This design was run with a modified .lib file in place of the original IHP SG13G2 PDK's. Gate delays, capacitances and power were changed (see the excerpt below), so these are not the results of the original IHP SG13G2. The PDK's .lef, .gds and wire RC files are unchanged.

### src/rtl/vga_timing_pkg.sv
// Shared constants and helpers for the VGA timing generator: 640x480@60 defaults,
// line/frame totals and the sync/display bundle carried through the delay line.
package vga_timing_pkg;

  localparam int DEF_H_ACTIVE = 640;
  localparam int DEF_H_FRONT  = 16;
  localparam int DEF_H_SYNC   = 96;
  localparam int DEF_H_BACK   = 48;
  localparam int DEF_V_ACTIVE = 480;
  localparam int DEF_V_FRONT  = 10;
  localparam int DEF_V_SYNC   = 2;
  localparam int DEF_V_BACK   = 33;

  localparam bit SYNC_ACT_LOW  = 1'b0;
  localparam bit SYNC_ACT_HIGH = 1'b1;

  typedef struct packed {
    logic disp;
    logic hsync;
    logic vsync;
  } vga_sig_t;

  function automatic int h_total(int active, int front, int sync, int back);
    return active + front + sync + back;
  endfunction

  function automatic int v_total(int active, int front, int sync, int back);
    return active + front + sync + back;
  endfunction

endpackage

### src/rtl/vga_delay_line.sv
// Enable-gated shift register; DEPTH=0 degenerates to a wire.
// Reset loads every stage with rst_val_i so idle stages look like "blank, syncs inactive".
module vga_delay_line #(
  parameter int DEPTH = 1,
  parameter int WIDTH = 1
) (
  input  logic             clk,
  input  logic             rst,
  input  logic             ena_i,
  input  logic [WIDTH-1:0] rst_val_i,
  input  logic [WIDTH-1:0] d_i,
  output logic [WIDTH-1:0] q_o
);

  if (DEPTH == 0) begin : g_bypass
    logic unused_bypass;
    assign unused_bypass = ^{clk, rst, ena_i, rst_val_i};
    assign q_o = d_i;
  end else begin : g_shift
    logic [DEPTH-1:0][WIDTH-1:0] stage_q;

    always_ff @(posedge clk or posedge rst) begin
      if (rst) begin
        for (int k = 0; k < DEPTH; k++) stage_q[k] <= rst_val_i;
      end else if (ena_i) begin
        stage_q[0] <= d_i;
        for (int k = 1; k < DEPTH; k++) stage_q[k] <= stage_q[k-1];
      end
    end

    assign q_o = stage_q[DEPTH-1];
  end

endmodule

### src/rtl/vga_timing_gen.sv
// VGA raster counters with sync/display decode; sync and display_on are re-timed
// by OUT_DELAY ena-cycles to line up with a pipelined colour path.
module vga_timing_gen
  import vga_timing_pkg::*;
#(
  parameter int H_ACTIVE  = DEF_H_ACTIVE,
  parameter int H_FRONT   = DEF_H_FRONT,
  parameter int H_SYNC    = DEF_H_SYNC,
  parameter int H_BACK    = DEF_H_BACK,
  parameter int V_ACTIVE  = DEF_V_ACTIVE,
  parameter int V_FRONT   = DEF_V_FRONT,
  parameter int V_SYNC    = DEF_V_SYNC,
  parameter int V_BACK    = DEF_V_BACK,
  parameter bit HSYNC_ACT = SYNC_ACT_LOW,
  parameter bit VSYNC_ACT = SYNC_ACT_LOW,
  parameter int COORD_W   = 10,
  parameter int FRAME_W   = 8,
  parameter int OUT_DELAY = 0
) (
  input  logic               clk,
  input  logic               rst,
  input  logic               ena,
  output logic [COORD_W-1:0] hpos,
  output logic [COORD_W-1:0] vpos,
  output logic               display_on,
  output logic               hsync,
  output logic               vsync,
  output logic               line_start,
  output logic               frame_start,
  output logic [FRAME_W-1:0] frame_cnt
);

  localparam int H_TOT = h_total(H_ACTIVE, H_FRONT, H_SYNC, H_BACK);
  localparam int V_TOT = v_total(V_ACTIVE, V_FRONT, V_SYNC, V_BACK);

  if (OUT_DELAY < 0 || OUT_DELAY > 3) begin : g_bad_delay
    $error("vga_timing_gen: OUT_DELAY must be 0..3");
  end
  if (COORD_W < 1 || COORD_W > 30 || (H_TOT - 1) >= (2 ** COORD_W) ||
      (V_TOT - 1) >= (2 ** COORD_W)) begin : g_bad_coord
    $error("vga_timing_gen: COORD_W too narrow for H_TOTAL/V_TOTAL");
  end

  localparam logic [COORD_W-1:0] H_LAST  = COORD_W'(H_TOT - 1);
  localparam logic [COORD_W-1:0] V_LAST  = COORD_W'(V_TOT - 1);
  localparam logic [COORD_W-1:0] H_VIS   = COORD_W'(H_ACTIVE);
  localparam logic [COORD_W-1:0] V_VIS   = COORD_W'(V_ACTIVE);
  localparam logic [COORD_W-1:0] HS_LO   = COORD_W'(H_ACTIVE + H_FRONT);
  localparam logic [COORD_W-1:0] HS_HI   = COORD_W'(H_ACTIVE + H_FRONT + H_SYNC);
  localparam logic [COORD_W-1:0] VS_LO   = COORD_W'(V_ACTIVE + V_FRONT);
  localparam logic [COORD_W-1:0] VS_HI   = COORD_W'(V_ACTIVE + V_FRONT + V_SYNC);

  logic [COORD_W-1:0] hpos_q, hpos_d;
  logic [COORD_W-1:0] vpos_q, vpos_d;
  logic [FRAME_W-1:0] fcnt_q, fcnt_d;

  always_comb begin
    hpos_d = hpos_q;
    vpos_d = vpos_q;
    fcnt_d = fcnt_q;
    if (ena) begin
      if (hpos_q == H_LAST) begin
        hpos_d = '0;
        if (vpos_q == V_LAST) begin
          vpos_d = '0;
          fcnt_d = fcnt_q + 1'b1;
        end else begin
          vpos_d = vpos_q + 1'b1;
        end
      end else begin
        hpos_d = hpos_q + 1'b1;
      end
    end
  end

  always_ff @(posedge clk or posedge rst) begin
    if (rst) begin
      hpos_q <= '0;
      vpos_q <= '0;
      fcnt_q <= '0;
    end else begin
      hpos_q <= hpos_d;
      vpos_q <= vpos_d;
      fcnt_q <= fcnt_d;
    end
  end

  vga_sig_t sig_raw, sig_idle, sig_out;
  logic     hs_win, vs_win;

  assign hs_win        = (hpos_q >= HS_LO) && (hpos_q < HS_HI);
  assign vs_win        = (vpos_q >= VS_LO) && (vpos_q < VS_HI);
  assign sig_raw.disp  = (hpos_q < H_VIS) && (vpos_q < V_VIS);
  assign sig_raw.hsync = hs_win ? HSYNC_ACT : ~HSYNC_ACT;
  assign sig_raw.vsync = vs_win ? VSYNC_ACT : ~VSYNC_ACT;

  // Value the delay stages hold out of reset: blanked, both syncs inactive.
  assign sig_idle.disp  = 1'b0;
  assign sig_idle.hsync = ~HSYNC_ACT;
  assign sig_idle.vsync = ~VSYNC_ACT;

  vga_delay_line #(
    .DEPTH (OUT_DELAY),
    .WIDTH ($bits(vga_sig_t))
  ) u_dly (
    .clk       (clk),
    .rst       (rst),
    .ena_i     (ena),
    .rst_val_i (sig_idle),
    .d_i       (sig_raw),
    .q_o       (sig_out)
  );

  assign hpos        = hpos_q;
  assign vpos        = vpos_q;
  assign frame_cnt   = fcnt_q;
  assign display_on  = sig_out.disp;
  assign hsync       = sig_out.hsync;
  assign vsync       = sig_out.vsync;
  assign line_start  = ena && (hpos_q == '0);
  assign frame_start = line_start && (vpos_q == '0);

endmodule
### config.mk
export PLATFORM = ihp-sg13g2
export DESIGN_NAME = vga_timing_gen
export DESIGN_NICKNAME = d
export VERILOG_FILES = /design/src/rtl/vga_timing_pkg.sv /design/src/rtl/vga_delay_line.sv /design/src/rtl/vga_timing_gen.sv
export SDC_FILE = /design/constraint.sdc
export NUM_CORES = 1
export LEC_CHECK = 0
export BUFFER_PORTS_ARGS = -buffer_cell sg13g2_buf_2
export CORE_MARGIN = 20
export CORE_UTILIZATION = 45
export CTS_CLUSTER_SIZE = 6
export DETAILED_ROUTE_END_ITERATION = 10
export HOLD_SLACK_MARGIN = 0.06
export LIB_FILES = /design/modified/sg13g2_stdcell_typ_1p20V_25C.lib
export PLACE_DENSITY_LB_ADDON = 0.15
export SYNTH_ARGS = -nofsm -noshare
export SYNTH_HDL_FRONTEND = slang
export SYNTH_SLANG_ARGS = --single-unit
### constraint.sdc
create_clock -name clk -period 1.3 [get_ports clk]
set_clock_uncertainty 0.2 [all_clocks]
set_input_delay 0.195 -clock clk [delete_from_list [all_inputs] [get_ports clk]]
set_output_delay 0.195 -clock clk [all_outputs]
set_load 0.03 [all_outputs]
### ihp-sg13g2_excerpts/config.mk
# From ihp-sg13g2/config.mk (excerpt)
# A value set with ?= is a default, which the design's own settings replace.
export DONT_USE_CELLS += \
sg13g2_lgcp_1 \
sg13g2_sighold \
sg13g2_slgcp_1 \
sg13g2_dfrbp_2
export CORE_MARGIN ?= 17.5
export PLACE_DENSITY ?= 0.65
export MIN_ROUTING_LAYER    ?= Metal2
export MAX_ROUTING_LAYER    ?= Metal5
### ihp-sg13g2_excerpts/tech.lef
# From ihp-sg13g2/lef/sg13g2_tech.lef (excerpt)
LAYER Metal1
  TYPE ROUTING ;
  DIRECTION HORIZONTAL ;
  PITCH 0.42 ;
  WIDTH 0.16 ;
END Metal1
LAYER Metal2
  TYPE ROUTING ;
  DIRECTION VERTICAL ;
  PITCH 0.48 ;
  WIDTH 0.20 ;
END Metal2
LAYER Metal3
  TYPE ROUTING ;
  DIRECTION HORIZONTAL ;
  PITCH 0.42 ;
  WIDTH 0.20 ;
END Metal3
LAYER Metal4
  TYPE ROUTING ;
  DIRECTION VERTICAL ;
  PITCH 0.48 ;
  WIDTH 0.20 ;
END Metal4
LAYER Metal5
  TYPE ROUTING ;
  DIRECTION HORIZONTAL ;
  PITCH 0.42 ;
  WIDTH 0.20 ;
END Metal5
# From ihp-sg13g2/lef/sg13g2_stdcell.lef (excerpt)
SITE CoreSite
  CLASS CORE ;
  SIZE 0.48 BY 3.78 ;
END CoreSite
### ihp-sg13g2_excerpts/setRC.tcl
# From ihp-sg13g2/setRC.tcl (excerpt)
# Resistance in kohm and capacitance in pF, per um of wire. Final timing uses extracted values instead.
set_layer_rc -layer Metal2 -resistance 2.53519E-03 -capacitance 1.69121E-04
set_layer_rc -layer Metal3 -resistance 1.54329E-03 -capacitance 1.82832E-04
set_layer_rc -layer Metal4 -resistance 6.31424E-04 -capacitance 1.66454E-04
set_layer_rc -layer Metal5 -resistance 6.84051E-04 -capacitance 8.57431E-05
set_wire_rc -signal -resistance 2.07259E-03 -capacitance 1.73072E-04
set_wire_rc -clock -resistance 2.48603E-03 -capacitance 1.44812E-04
### ihp-sg13g2_excerpts/modified/cells.lib
/* modified .lib (not the original values) */
/* Excerpt of the modified library that the flow read. It holds, for a selection of cell families,
   the type with the most instances after synthesis. It also covers part of the worst setup path
   after layout. Some of that path's arcs have their delay table, with only the index points near
   the path's slews and loads. Of an arc's conditions, only those that set its delay on the path are
   kept. The other tables are samples, cut to their first index points. Everything else is left out.
   */
/* /design/modified/sg13g2_stdcell_typ_1p20V_25C.lib (modified) */
library (sg13g2_stdcell_typ_1p20V_25C) {
  delay_model : table_lookup;
  capacitive_load_unit (1,pf);
  leakage_power_unit : "1pW";
  time_unit : "1ns";
  voltage_unit : "1V";
  input_threshold_pct_fall : 50;
  input_threshold_pct_rise : 50;
  nom_voltage : 1.2;
  output_threshold_pct_fall : 50;
  output_threshold_pct_rise : 50;
  slew_lower_threshold_pct_fall : 20;
  slew_lower_threshold_pct_rise : 20;
  slew_upper_threshold_pct_fall : 80;
  slew_upper_threshold_pct_rise : 80;
  power_lut_template (POWER_7x7ds1) {
    variable_1 : input_transition_time;
    variable_2 : total_output_net_capacitance;
  }
  lu_table_template (TIMING_DELAY_7x7ds1) {
    variable_1 : input_net_transition;
    variable_2 : total_output_net_capacitance;
  }
  power_lut_template (passive_POWER_7x1ds1) {
    variable_1 : input_transition_time;
  }
  cell (sg13g2_a21oi_1) {
    area : 9.072;
    cell_leakage_power : 163.702;
    pin (Y) {
      direction : "output";
      function : "!((A1*A2)+B1)";
      max_capacitance : 0.3;
      timing () {
        related_pin : "A1";
        timing_sense : negative_unate;
        timing_type : combinational;
        cell_rise (TIMING_DELAY_7x7ds1) {
          index_1 ("0.0186, 0.0966");
          index_2 ("0.001, 0.0234, 0.039");
          values ( \
            "0.0342444, 0.130453, 0.196177", \
            "0.0530329, 0.154148, 0.220182" \
          );
        }
      }
    }
    pin (A1) {
      direction : "input";
      capacitance : 0.00265225;
      rise_capacitance : 0.00262761;
      fall_capacitance : 0.00267689;
    }
    pin (A2) {
      direction : "input";
      capacitance : 0.00268355;
      rise_capacitance : 0.00272432;
      fall_capacitance : 0.00264278;
    }
    pin (B1) {
      direction : "input";
      capacitance : 0.0025329;
      rise_capacitance : 0.00259494;
      fall_capacitance : 0.00247086;
    }
  }
  cell (sg13g2_and2_1) {
    area : 9.072;
    cell_leakage_power : 253.202;
    pin (X) {
      direction : "output";
      function : "(A*B)";
      max_capacitance : 0.3;
    }
    pin (A) {
      direction : "input";
      capacitance : 0.00251713;
      rise_capacitance : 0.00251893;
      fall_capacitance : 0.00251533;
    }
    pin (B) {
      direction : "input";
      capacitance : 0.00251076;
      rise_capacitance : 0.0025636;
      fall_capacitance : 0.00245791;
    }
  }
  cell (sg13g2_and4_2) {
    area : 16.3296;
    pin (X) {
      direction : "output";
      function : "(A*B*C*D)";
      max_capacitance : 0.6;
      timing () {
        related_pin : "D";
        timing_sense : positive_unate;
        timing_type : combinational;
        cell_rise (TIMING_DELAY_7x7ds1) {
          index_1 ("0.0186, 0.0966, 0.174");
          index_2 ("0.001, 0.0468");
          values ( \
            "0.152871, 0.242916", \
            "0.178906, 0.269291", \
            "0.198664, 0.289777" \
          );
        }
      }
    }
    pin (A) {
      direction : "input";
      capacitance : 0.00234993;
      rise_capacitance : 0.0023413;
      fall_capacitance : 0.00235858;
    }
    pin (B) {
      direction : "input";
      capacitance : 0.00246765;
      rise_capacitance : 0.0025064;
      fall_capacitance : 0.00242892;
    }
    pin (C) {
      direction : "input";
      capacitance : 0.00246549;
      rise_capacitance : 0.0025134;
      fall_capacitance : 0.00241757;
    }
    pin (D) {
      direction : "input";
      capacitance : 0.00247213;
      rise_capacitance : 0.00252936;
      fall_capacitance : 0.0024149;
    }
  }
  cell (sg13g2_buf_1) {
    area : 7.2576;
    pin (X) {
      direction : "output";
      function : "A";
      max_capacitance : 0.3;
      timing () {
        related_pin : "A";
        timing_sense : positive_unate;
        timing_type : combinational;
        cell_rise (TIMING_DELAY_7x7ds1) {
          index_1 ("0.0966, 0.174");
          index_2 ("0.001, 0.0234, 0.039");
          values ( \
            "0.0763364, 0.13729, 0.177445", \
            "0.095485, 0.157117, 0.197196" \
          );
        }
      }
    }
    pin (A) {
      direction : "input";
      capacitance : 0.00160701;
      rise_capacitance : 0.00162784;
      fall_capacitance : 0.00158618;
    }
  }
  cell (sg13g2_buf_2) {
    area : 9.072;
    cell_leakage_power : 265.056;
    pin (X) {
      direction : "output";
      function : "A";
      max_capacitance : 0.6;
    }
    pin (A) {
      direction : "input";
      capacitance : 0.00185967;
      rise_capacitance : 0.00189073;
      fall_capacitance : 0.00182862;
    }
  }
  cell (sg13g2_dfrbpq_1) {
    area : 48.9888;
    cell_leakage_power : 612.619;
    pin (Q) {
      direction : "output";
      function : "IQ";
      max_capacitance : 0.3;
    }
    pin (CLK) {
      direction : "input";
      capacitance : 0.00301895;
      rise_capacitance : 0.00323659;
      fall_capacitance : 0.00276504;
      internal_power () {
        rise_power (passive_POWER_7x1ds1) {
          index_1 ("0.0186, 0.0966, 0.174");
          values ( \
            "0.0141399, 0.0136454, 0.0136792" \
          );
        }
      }
    }
    pin (D) {
      direction : "input";
      capacitance : 0.00154739;
      rise_capacitance : 0.00153639;
      fall_capacitance : 0.00155839;
    }
    pin (RESET_B) {
      direction : "input";
      capacitance : 0.00554446;
      rise_capacitance : 0.00555528;
      fall_capacitance : 0.00553543;
    }
    ff (IQ,IQN) {
      clear : "RESET_B'";
      clocked_on : "CLK";
      next_state : "D";
    }
  }
  cell (sg13g2_dfrbpq_2) {
    area : 50.8032;
    pin (Q) {
      direction : "output";
      function : "IQ";
      max_capacitance : 0.6;
      timing () {
        related_pin : "CLK";
        timing_sense : non_unate;
        timing_type : rising_edge;
        cell_rise (TIMING_DELAY_7x7ds1) {
          index_1 ("0.0186, 0.0966");
          index_2 ("0.001, 0.0468");
          values ( \
            "0.140682, 0.200966", \
            "0.172224, 0.232499" \
          );
        }
      }
    }
    pin (CLK) {
      direction : "input";
      capacitance : 0.00302918;
      rise_capacitance : 0.00324719;
      fall_capacitance : 0.00277482;
    }
    pin (D) {
      direction : "input";
      capacitance : 0.00155138;
      rise_capacitance : 0.00154053;
      fall_capacitance : 0.00156223;
    }
    pin (RESET_B) {
      direction : "input";
      capacitance : 0.00559248;
      rise_capacitance : 0.00560378;
      fall_capacitance : 0.00558308;
    }
    ff (IQ,IQN) {
      clear : "RESET_B'";
      clocked_on : "CLK";
      next_state : "D";
    }
  }
  cell (sg13g2_inv_1) {
    area : 5.4432;
    cell_leakage_power : 114.666;
    pin (Y) {
      direction : "output";
      function : "!(A)";
      max_capacitance : 0.3;
      timing () {
        related_pin : "A";
        timing_sense : negative_unate;
        timing_type : combinational;
        cell_rise (TIMING_DELAY_7x7ds1) {
          index_1 ("0.0186, 0.0966");
          index_2 ("0.001, 0.0234, 0.039");
          values ( \
            "0.0166574, 0.0687665, 0.103791", \
            "0.0322651, 0.103177, 0.139597" \
          );
        }
      }
    }
    pin (A) {
      direction : "input";
      capacitance : 0.00272408;
      rise_capacitance : 0.00277324;
      fall_capacitance : 0.00267492;
    }
  }
  cell (sg13g2_mux2_1) {
    area : 18.144;
    cell_leakage_power : 295.607;
    pin (X) {
      direction : "output";
      function : "(!S*A0)+(S*A1)";
      max_capacitance : 0.3;
      timing () {
        related_pin : "A0";
        timing_sense : positive_unate;
        timing_type : combinational;
        cell_rise (TIMING_DELAY_7x7ds1) {
          index_1 ("0.0186, 0.0966, 0.174");
          index_2 ("0.001, 0.0234");
          values ( \
            "0.0513233, 0.0972002", \
            "0.0743939, 0.120487", \
            "0.0900933, 0.136767" \
          );
        }
      }
    }
    pin (A0) {
      direction : "input";
      capacitance : 0.00233566;
      rise_capacitance : 0.00237133;
      fall_capacitance : 0.00229999;
    }
    pin (A1) {
      direction : "input";
      capacitance : 0.00242307;
      rise_capacitance : 0.0024586;
      fall_capacitance : 0.00238755;
    }
    pin (S) {
      direction : "input";
      capacitance : 0.00424226;
      rise_capacitance : 0.00428114;
      fall_capacitance : 0.00420339;
    }
  }
  cell (sg13g2_nand2_1) {
    area : 7.2576;
    cell_leakage_power : 99.9321;
    pin (Y) {
      direction : "output";
      function : "!(A*B)";
      max_capacitance : 0.3;
      internal_power () {
        related_pin : "B";
        rise_power (POWER_7x7ds1) {
          index_1 ("0.0186, 0.0966, 0.174");
          index_2 ("0.001, 0.0234");
          values ( \
            "0.00212915, 0.00229019", \
            "0.00196264, 0.0021416", \
            "0.00208962, 0.00207429" \
          );
        }
      }
    }
    pin (A) {
      direction : "input";
      capacitance : 0.00288593;
      rise_capacitance : 0.00292764;
      fall_capacitance : 0.00284422;
    }
    pin (B) {
      direction : "input";
      capacitance : 0.00297812;
      rise_capacitance : 0.00309603;
      fall_capacitance : 0.0028602;
    }
  }
  cell (sg13g2_nand4_1) {
    area : 10.8864;
    pin (Y) {
      direction : "output";
      function : "!(A*B*C*D)";
      max_capacitance : 0.3;
      timing () {
        related_pin : "C";
        timing_sense : negative_unate;
        timing_type : combinational;
        cell_fall (TIMING_DELAY_7x7ds1) {
          index_1 ("0.0186, 0.0966");
          index_2 ("0.001, 0.0234, 0.039");
          values ( \
            "0.0744383, 0.241687, 0.356844", \
            "0.0985496, 0.269876, 0.385424" \
          );
        }
      }
    }
    pin (A) {
      direction : "input";
      capacitance : 0.00287103;
      rise_capacitance : 0.00290247;
      fall_capacitance : 0.00283958;
    }
    pin (B) {
      direction : "input";
      capacitance : 0.00301034;
      rise_capacitance : 0.00310698;
      fall_capacitance : 0.00291369;
    }
    pin (C) {
      direction : "input";
      capacitance : 0.00302907;
      rise_capacitance : 0.00313842;
      fall_capacitance : 0.00291972;
    }
    pin (D) {
      direction : "input";
      capacitance : 0.00299934;
      rise_capacitance : 0.00312127;
      fall_capacitance : 0.00287742;
    }
  }
  cell (sg13g2_nor2_1) {
    area : 7.2576;
    cell_leakage_power : 165.018;
    pin (Y) {
      direction : "output";
      function : "!(A+B)";
      max_capacitance : 0.3;
    }
    pin (A) {
      direction : "input";
      capacitance : 0.0022197;
      rise_capacitance : 0.00219889;
      fall_capacitance : 0.0022405;
    }
    pin (B) {
      direction : "input";
      capacitance : 0.00213091;
      rise_capacitance : 0.00218472;
      fall_capacitance : 0.0020771;
    }
  }
  cell (sg13g2_nor3_2) {
    area : 16.3296;
    pin (Y) {
      direction : "output";
      function : "!(A+B+C)";
      max_capacitance : 0.6;
      timing () {
        related_pin : "B";
        timing_sense : negative_unate;
        timing_type : combinational;
        cell_rise (TIMING_DELAY_7x7ds1) {
          index_1 ("0.0186, 0.0966");
          index_2 ("0.001, 0.0468");
          values ( \
            "0.0575808, 0.239762", \
            "0.0794268, 0.265654" \
          );
        }
      }
    }
    pin (A) {
      direction : "input";
      capacitance : 0.00420457;
      rise_capacitance : 0.00415655;
      fall_capacitance : 0.00425259;
    }
    pin (B) {
      direction : "input";
      capacitance : 0.00419881;
      rise_capacitance : 0.00419761;
      fall_capacitance : 0.00420001;
    }
    pin (C) {
      direction : "input";
      capacitance : 0.00406745;
      rise_capacitance : 0.0041925;
      fall_capacitance : 0.00394239;
    }
  }
  cell (sg13g2_o21ai_1) {
    area : 9.072;
    cell_leakage_power : 264.678;
    pin (Y) {
      direction : "output";
      function : "!((A1+A2)*B1)";
      max_capacitance : 0.3;
      timing () {
        related_pin : "A1";
        timing_sense : negative_unate;
        timing_type : combinational;
        cell_rise (TIMING_DELAY_7x7ds1) {
          index_1 ("0.0186, 0.0966, 0.174");
          index_2 ("0.001, 0.0234, 0.039");
          values ( \
            "0.0661731, 0.221391, 0.327674", \
            "0.0943948, 0.253472, 0.360035", \
            "0.112745, 0.280927, 0.387881" \
          );
        }
      }
    }
    pin (A1) {
      direction : "input";
      capacitance : 0.00330412;
      rise_capacitance : 0.0033949;
      fall_capacitance : 0.00321334;
    }
    pin (A2) {
      direction : "input";
      capacitance : 0.00327379;
      rise_capacitance : 0.00345699;
      fall_capacitance : 0.00309059;
    }
    pin (B1) {
      direction : "input";
      capacitance : 0.00314544;
      rise_capacitance : 0.00323363;
      fall_capacitance : 0.00305725;
    }
  }
  cell (sg13g2_or4_1) {
    area : 14.5152;
    cell_leakage_power : 312.755;
    pin (X) {
      direction : "output";
      function : "(A+B+C+D)";
      max_capacitance : 0.3;
      timing () {
        related_pin : "A";
        timing_sense : positive_unate;
        timing_type : combinational;
        cell_rise (TIMING_DELAY_7x7ds1) {
          index_1 ("0.0186, 0.0966, 0.174");
          index_2 ("0.001, 0.0234, 0.039");
          values ( \
            "0.052689, 0.107009, 0.141473", \
            "0.0862914, 0.140492, 0.174968", \
            "0.109511, 0.164675, 0.199026" \
          );
        }
      }
    }
    pin (A) {
      direction : "input";
      capacitance : 0.00186325;
      rise_capacitance : 0.00187273;
      fall_capacitance : 0.00185377;
    }
    pin (B) {
      direction : "input";
      capacitance : 0.00179795;
      rise_capacitance : 0.00182322;
      fall_capacitance : 0.00177268;
    }
    pin (C) {
      direction : "input";
      capacitance : 0.00177436;
      rise_capacitance : 0.00181107;
      fall_capacitance : 0.00173766;
    }
    pin (D) {
      direction : "input";
      capacitance : 0.00171525;
      rise_capacitance : 0.00179033;
      fall_capacitance : 0.00164017;
    }
  }
  cell (sg13g2_xnor2_1) {
    area : 14.5152;
    cell_leakage_power : 301.889;
    pin (Y) {
      direction : "output";
      function : "!(A^B)";
      max_capacitance : 0.3;
      timing () {
        related_pin : "B";
        timing_sense : positive_unate;
        timing_type : combinational;
        when : "A";
        cell_fall (TIMING_DELAY_7x7ds1) {
          index_1 ("0.0186, 0.0966");
          index_2 ("0.001, 0.0234");
          values ( \
            "0.0834503, 0.1893", \
            "0.120591, 0.22924" \
          );
        }
      }
      internal_power () {
        related_pin : "B";
        rise_power (POWER_7x7ds1) {
          index_1 ("0.0186, 0.0966, 0.174");
          index_2 ("0.001, 0.0234, 0.039");
          values ( \
            "0.00628418, 0.00625806, 0.00611549", \
            "0.0060178, 0.00614234, 0.00611208", \
            "0.00602221, 0.00615336, 0.00610992" \
          );
        }
      }
    }
    pin (A) {
      direction : "input";
      capacitance : 0.00500339;
      rise_capacitance : 0.00503293;
      fall_capacitance : 0.00497385;
    }
    pin (B) {
      direction : "input";
      capacitance : 0.0045286;
      rise_capacitance : 0.00454755;
      fall_capacitance : 0.00450964;
    }
  }
}
Results with the modified .lib:
-- Use of the excerpt's cells after synthesis
- instances and area (library cell ; count ; area of all instances (µm²)):
    dfrbpq_1 ; 28 ; 1371.7
    xnor2_1 ; 15 ; 217.7
    nand2_1 ; 12 ; 87.1
    nor2_1 ; 10 ; 72.6
    and2_1 ; 9 ; 81.6
    nand4_1 ; 6 ; 65.3
    inv_1 ; 6 ; 32.7
    mux2_1 ; 3 ; 54.4
    nor3_2 ; 3 ; 49.0
    o21ai_1 ; 3 ; 27.2
    a21oi_1 ; 2 ; 18.1
    buf_2 ; 2 ; 18.1
    and4_2 ; 1 ; 16.3
    or4_1 ; 1 ; 14.5
    types not in the excerpt (10) ; 29 ; 355.6
    total ; 130 ; 2482.1

-- Slew, load and delay along the final worst setup path
With extracted wires. A load is pins plus wire; the timer also models wire resistance, so a delay can differ from the table's value at that load.
- path kind: reg-to-reg
- launch clock arrival: 0.1745 ns
- arc by arc (library cell ; timing arc ; edges ; input wire delay (ns) ; input transition (ns) ; load capacitance (pF) ; arc delay (ns)):
    dfrbpq_2 ; CLK -> Q ; rise -> rise ; 0.0000 ; 0.0447 ; 0.0123 ; 0.1660
    and4_2 ; D -> X ; rise -> rise ; 0.0001 ; 0.0325 ; 0.0114 ; 0.1780
    nand4_1 ; C -> Y ; rise -> fall ; 0.0002 ; 0.0516 ; 0.0105 ; 0.1563
    buf_2 ; A -> X ; fall -> fall ; 0.0001 ; 0.1396 ; 0.0083 ; 0.1110
    nor3_2 ; B -> Y ; fall -> rise ; 0.0001 ; 0.0276 ; 0.0196 ; 0.1343
    buf_1 ; A -> X ; rise -> rise ; 0.0003 ; 0.1397 ; 0.0078 ; 0.1055
    nand2_2 ; B -> Y ; rise -> fall ; 0.0001 ; 0.0404 ; 0.0058 ; 0.0480
    xnor2_1 ; B -> Y ; fall -> fall ; 0.0000 ; 0.0400 ; 0.0020 ; 0.0983
- arrival time: 1.1728 ns
- data required time: 1.1786 ns
- path slack: 0.0058 ns

Results with the modified .lib:
==> flow_summary.yaml <==
outcome:
  status: "finished clean"
hold_path:
  hp-class: "flop to flop"
place:
  dpl_cell_area_mm2: 0.00293
  port_buffers: 35
  dp_slack_ns: 0.00200
  globalplace.congestion: 0.495
  post-dp-hpwl_um: 3580
floorplan:
  initial_utilization_pct: 49.4
  row_count: 18
  core_area_mm2: 0.00503
  tap_cells: 0
  ios: 36
  dieArea_mm2: 0.0131
  die_x_um: 114
  die_y_um: 114
yosys:
  synth.area.top_cells: "dfrbpq_1 (55%), xnor2_1 (8.8%), xor2_1 (5.3%)"
  synth_comb_area_leader: "simple AND/OR/NAND/NOR gates"
  synth_top_area_share_pct: 55.3
  yosysWarningCount: 1
  avgSynthCellArea_um2: 19.1
  synth_cell_types: 24
  synth_xor_area_share_pct: 14.0
  yosysTopAreaCell: "dfrbpq_1"
  ys_seq_area_share_pct: 55.3
  synthMuxAreaShare_pct: 2.19
  ys_ff_latch: 28
  synthSimpleGateAreaFrac_pct: 24.0
  syn_inst: 130
  syn_nets: 133
  synth_area_mm2: 0.00248
  synth_compound_area_share_pct: 1.83
route:
  vias_per_cell: 5.38
  wl_metal2_um: 2670
  routedWlPerCell_um: 23.2
  drtIter0Drc: 29
  drc: 0
  route.metal4.wl_um: 29
  vias: 1082
  finalWirelength_um: 4670
  drtPass1Iterations: 4
  route.metal3.wl_um: 1970
  postRouteAntennaNets: 0
clock_tree:
  cts_made_buffers: 5
  clk_latency_ns: 0.18
  cts_sinks: 28
  cts_tree: "built"
  h-tree-depth: 2
  path_clk_slew_ns: 0.05
  root_buffer: "buf_4"
  clockBufferDepth: 2
timing:
  finalWorstSetupSlack_ns: 0.00583
  finalSetupViolCount: 0
  tns_ns: 0
  drv_fanout: 0
  drv_slew: 0
  rsz0062_at_grt: "true"
  post-route-period-util_pct: 99.6
  hold_viol: 0
  fmax_mhz: 773
  min_period_ns: 1.29
  slew-limit-headroom_pct: 91.6
  hold_ws_ns: 0.0612
  tightestPinTransition_ns: 0.210
power:
  vdd_drop_max_v: 0.00541
  p_clk_share_pct: 12.5
  power.density_mw_per_mm2: 847
  p_int_uw: 2120
  p_seq_share_pct: 67.0
  p_sw_uw: 577
  sw_frac_of_total_pct: 21.4
  p_leak_uw: 0.226
  combPwrFrac_pct: 20.6
  total_power_uw: 2700
layout:
  num-nets-final: 203
  syn_to_final_growth_pct: 28.3
  num_antenna_cells: 0
  fillers: 264
  final_area_mm2: 0.00318
  drive_gt1_share_pct: 31.3
global_routing:
  grt_max_degree: 9
  grt_pass1_wl_um: 7320
  grtUsageTotal_pct: 5.20
  first_global_vias: 1167
  gr-total-overflow: 0
  antenna_found_initial: 0
setup_path:
  cp-end-kind: "flop"
  crit_chain: "and4_2 > nand4_1 > buf_2 > nor3_2 > buf_1 > nand2_2 > xnor2_1"
  reg2reg_slack_ns: 0.006
  crit_arrival_ns: 1.17
  crit_fanout: 4
  path_class: "flop to flop"
  cp-start-kind: "flop"
  max_stage_delay_ns: 0.18
  cp.required_ns: 1.18
  cp_slowest_cell: "and4_2"
job:
  drv_cap: 0
[cells in the mapped netlist]
cell type / count
nand3_1: 7
inv_1: 6
nor3_2: 3
and3_1: 1
mux2_1: 3
xnor2_1: 15
nand2_1: 12
a21oi_1: 2
nand3b_1: 1
buf_2: 2
xor2_1: 9
or4_1: 1
nand4_1: 6
nor4_1: 4
nor2_1: 10
and4_2: 1
and4_1: 2
buf_4: 1
and2_1: 9
dfrbpq_1: 28
o21ai_1: 3
or2_1: 1
nor3_1: 2
nor4_2: 1
[worst max-delay path: cells and delay by family, from the launching register on]
family        cells  cell delay (ns)
xor+xnor          1             0.10
buf+inv           2             0.22
flops             1             0.17
simple gates      4             0.52
[path summary, 6_finish.rpt]
check / start / end / cells past startpoint
setup / recovery: hpos[2] / frame_cnt[1] / 7
hold / removal: frame_cnt[6] / frame_cnt[6] / 1
setup reg to reg: hpos[2] / frame_cnt[1] / 7
hold reg to reg: frame_cnt[6] / frame_cnt[6] / 1
max in group asynchronous: rst / frame_cnt[4] / 3
min in group asynchronous: rst / vpos[1] / 2
[cells in the final DEF (no fill, tap or decap), drive strengths merged]
cell type    Yosys  routed
o21ai            3       3
xnor2           15      15
nor4             5       5
xor2             9       9
inv              6       6
dfrbpq          28      28
buf              3      72
and4             3       3
mux2             3       3
nand2           12      12
nor2            10      10
nand3            7       7
dlygate4sd3      0       2
nor3             5       5
or4              1       1
and2             9       9
and3             1       1
nand4            6       6
nand3b           1       1
a21oi            2       2
or2              1       1
[layer usage]
metal,GRT usage [%],vias up,share of wire (%)
Metal1,-,604,-
Metal2,13.1,472,57
Metal3,8.26,6,42
Metal4,0,0,0.62
Metal5,0,-,0
[registers in the layout, indices dropped and copies added (netlist names)]
signal	cells
hpos	10
vpos	10
frame_cnt	8
[through the flow]
stage,util [%],cells
3_3_place_gp,58.2,183
6_report,63.3,201
2_1_floorplan,-,130
4_1_cts,61.3,194
5_1_grt,63.3,201
3_5_place_dp,58.2,183
[kinds of logic after synthesis]
kind of cell           after synthesis
AO/OA/AOI/OAI                        5
XOR/XNOR                            24
buffers and inverters                9
flip-flops                          28
multiplexers                         3
AND/OR/NAND/NOR                     61
[what timing repair did]
action                                  CTS  global route
hold endpoints to repair                  2             0
endpoints found under the setup margin    1            11
hold buffers                              2             0
resized for setup                         2            13
setup buffers                             1             7
pin swaps                                 1             9
[final cells by class]
class                   instances  area [um^2]  share of cell area [%]
clock buffers                   8         94.3                    2.96
multi-input cells              93         1090                    34.2
inverters                       6         32.7                    1.03
repair buffers                 66          582                    18.3
flip-flops and latches         28         1390                    43.5
[power groups by stage]
stage	sequential (uW)	combinational (uW)	clock, uW
finish	1810	555	336
global route	1820	616	380
CTS	1810	529	351
detailed placement	1830	519	0
global placement	1830	520	0
floorplan	1960	205	0
No activity file was read; power rests on OpenSTA's default activity.
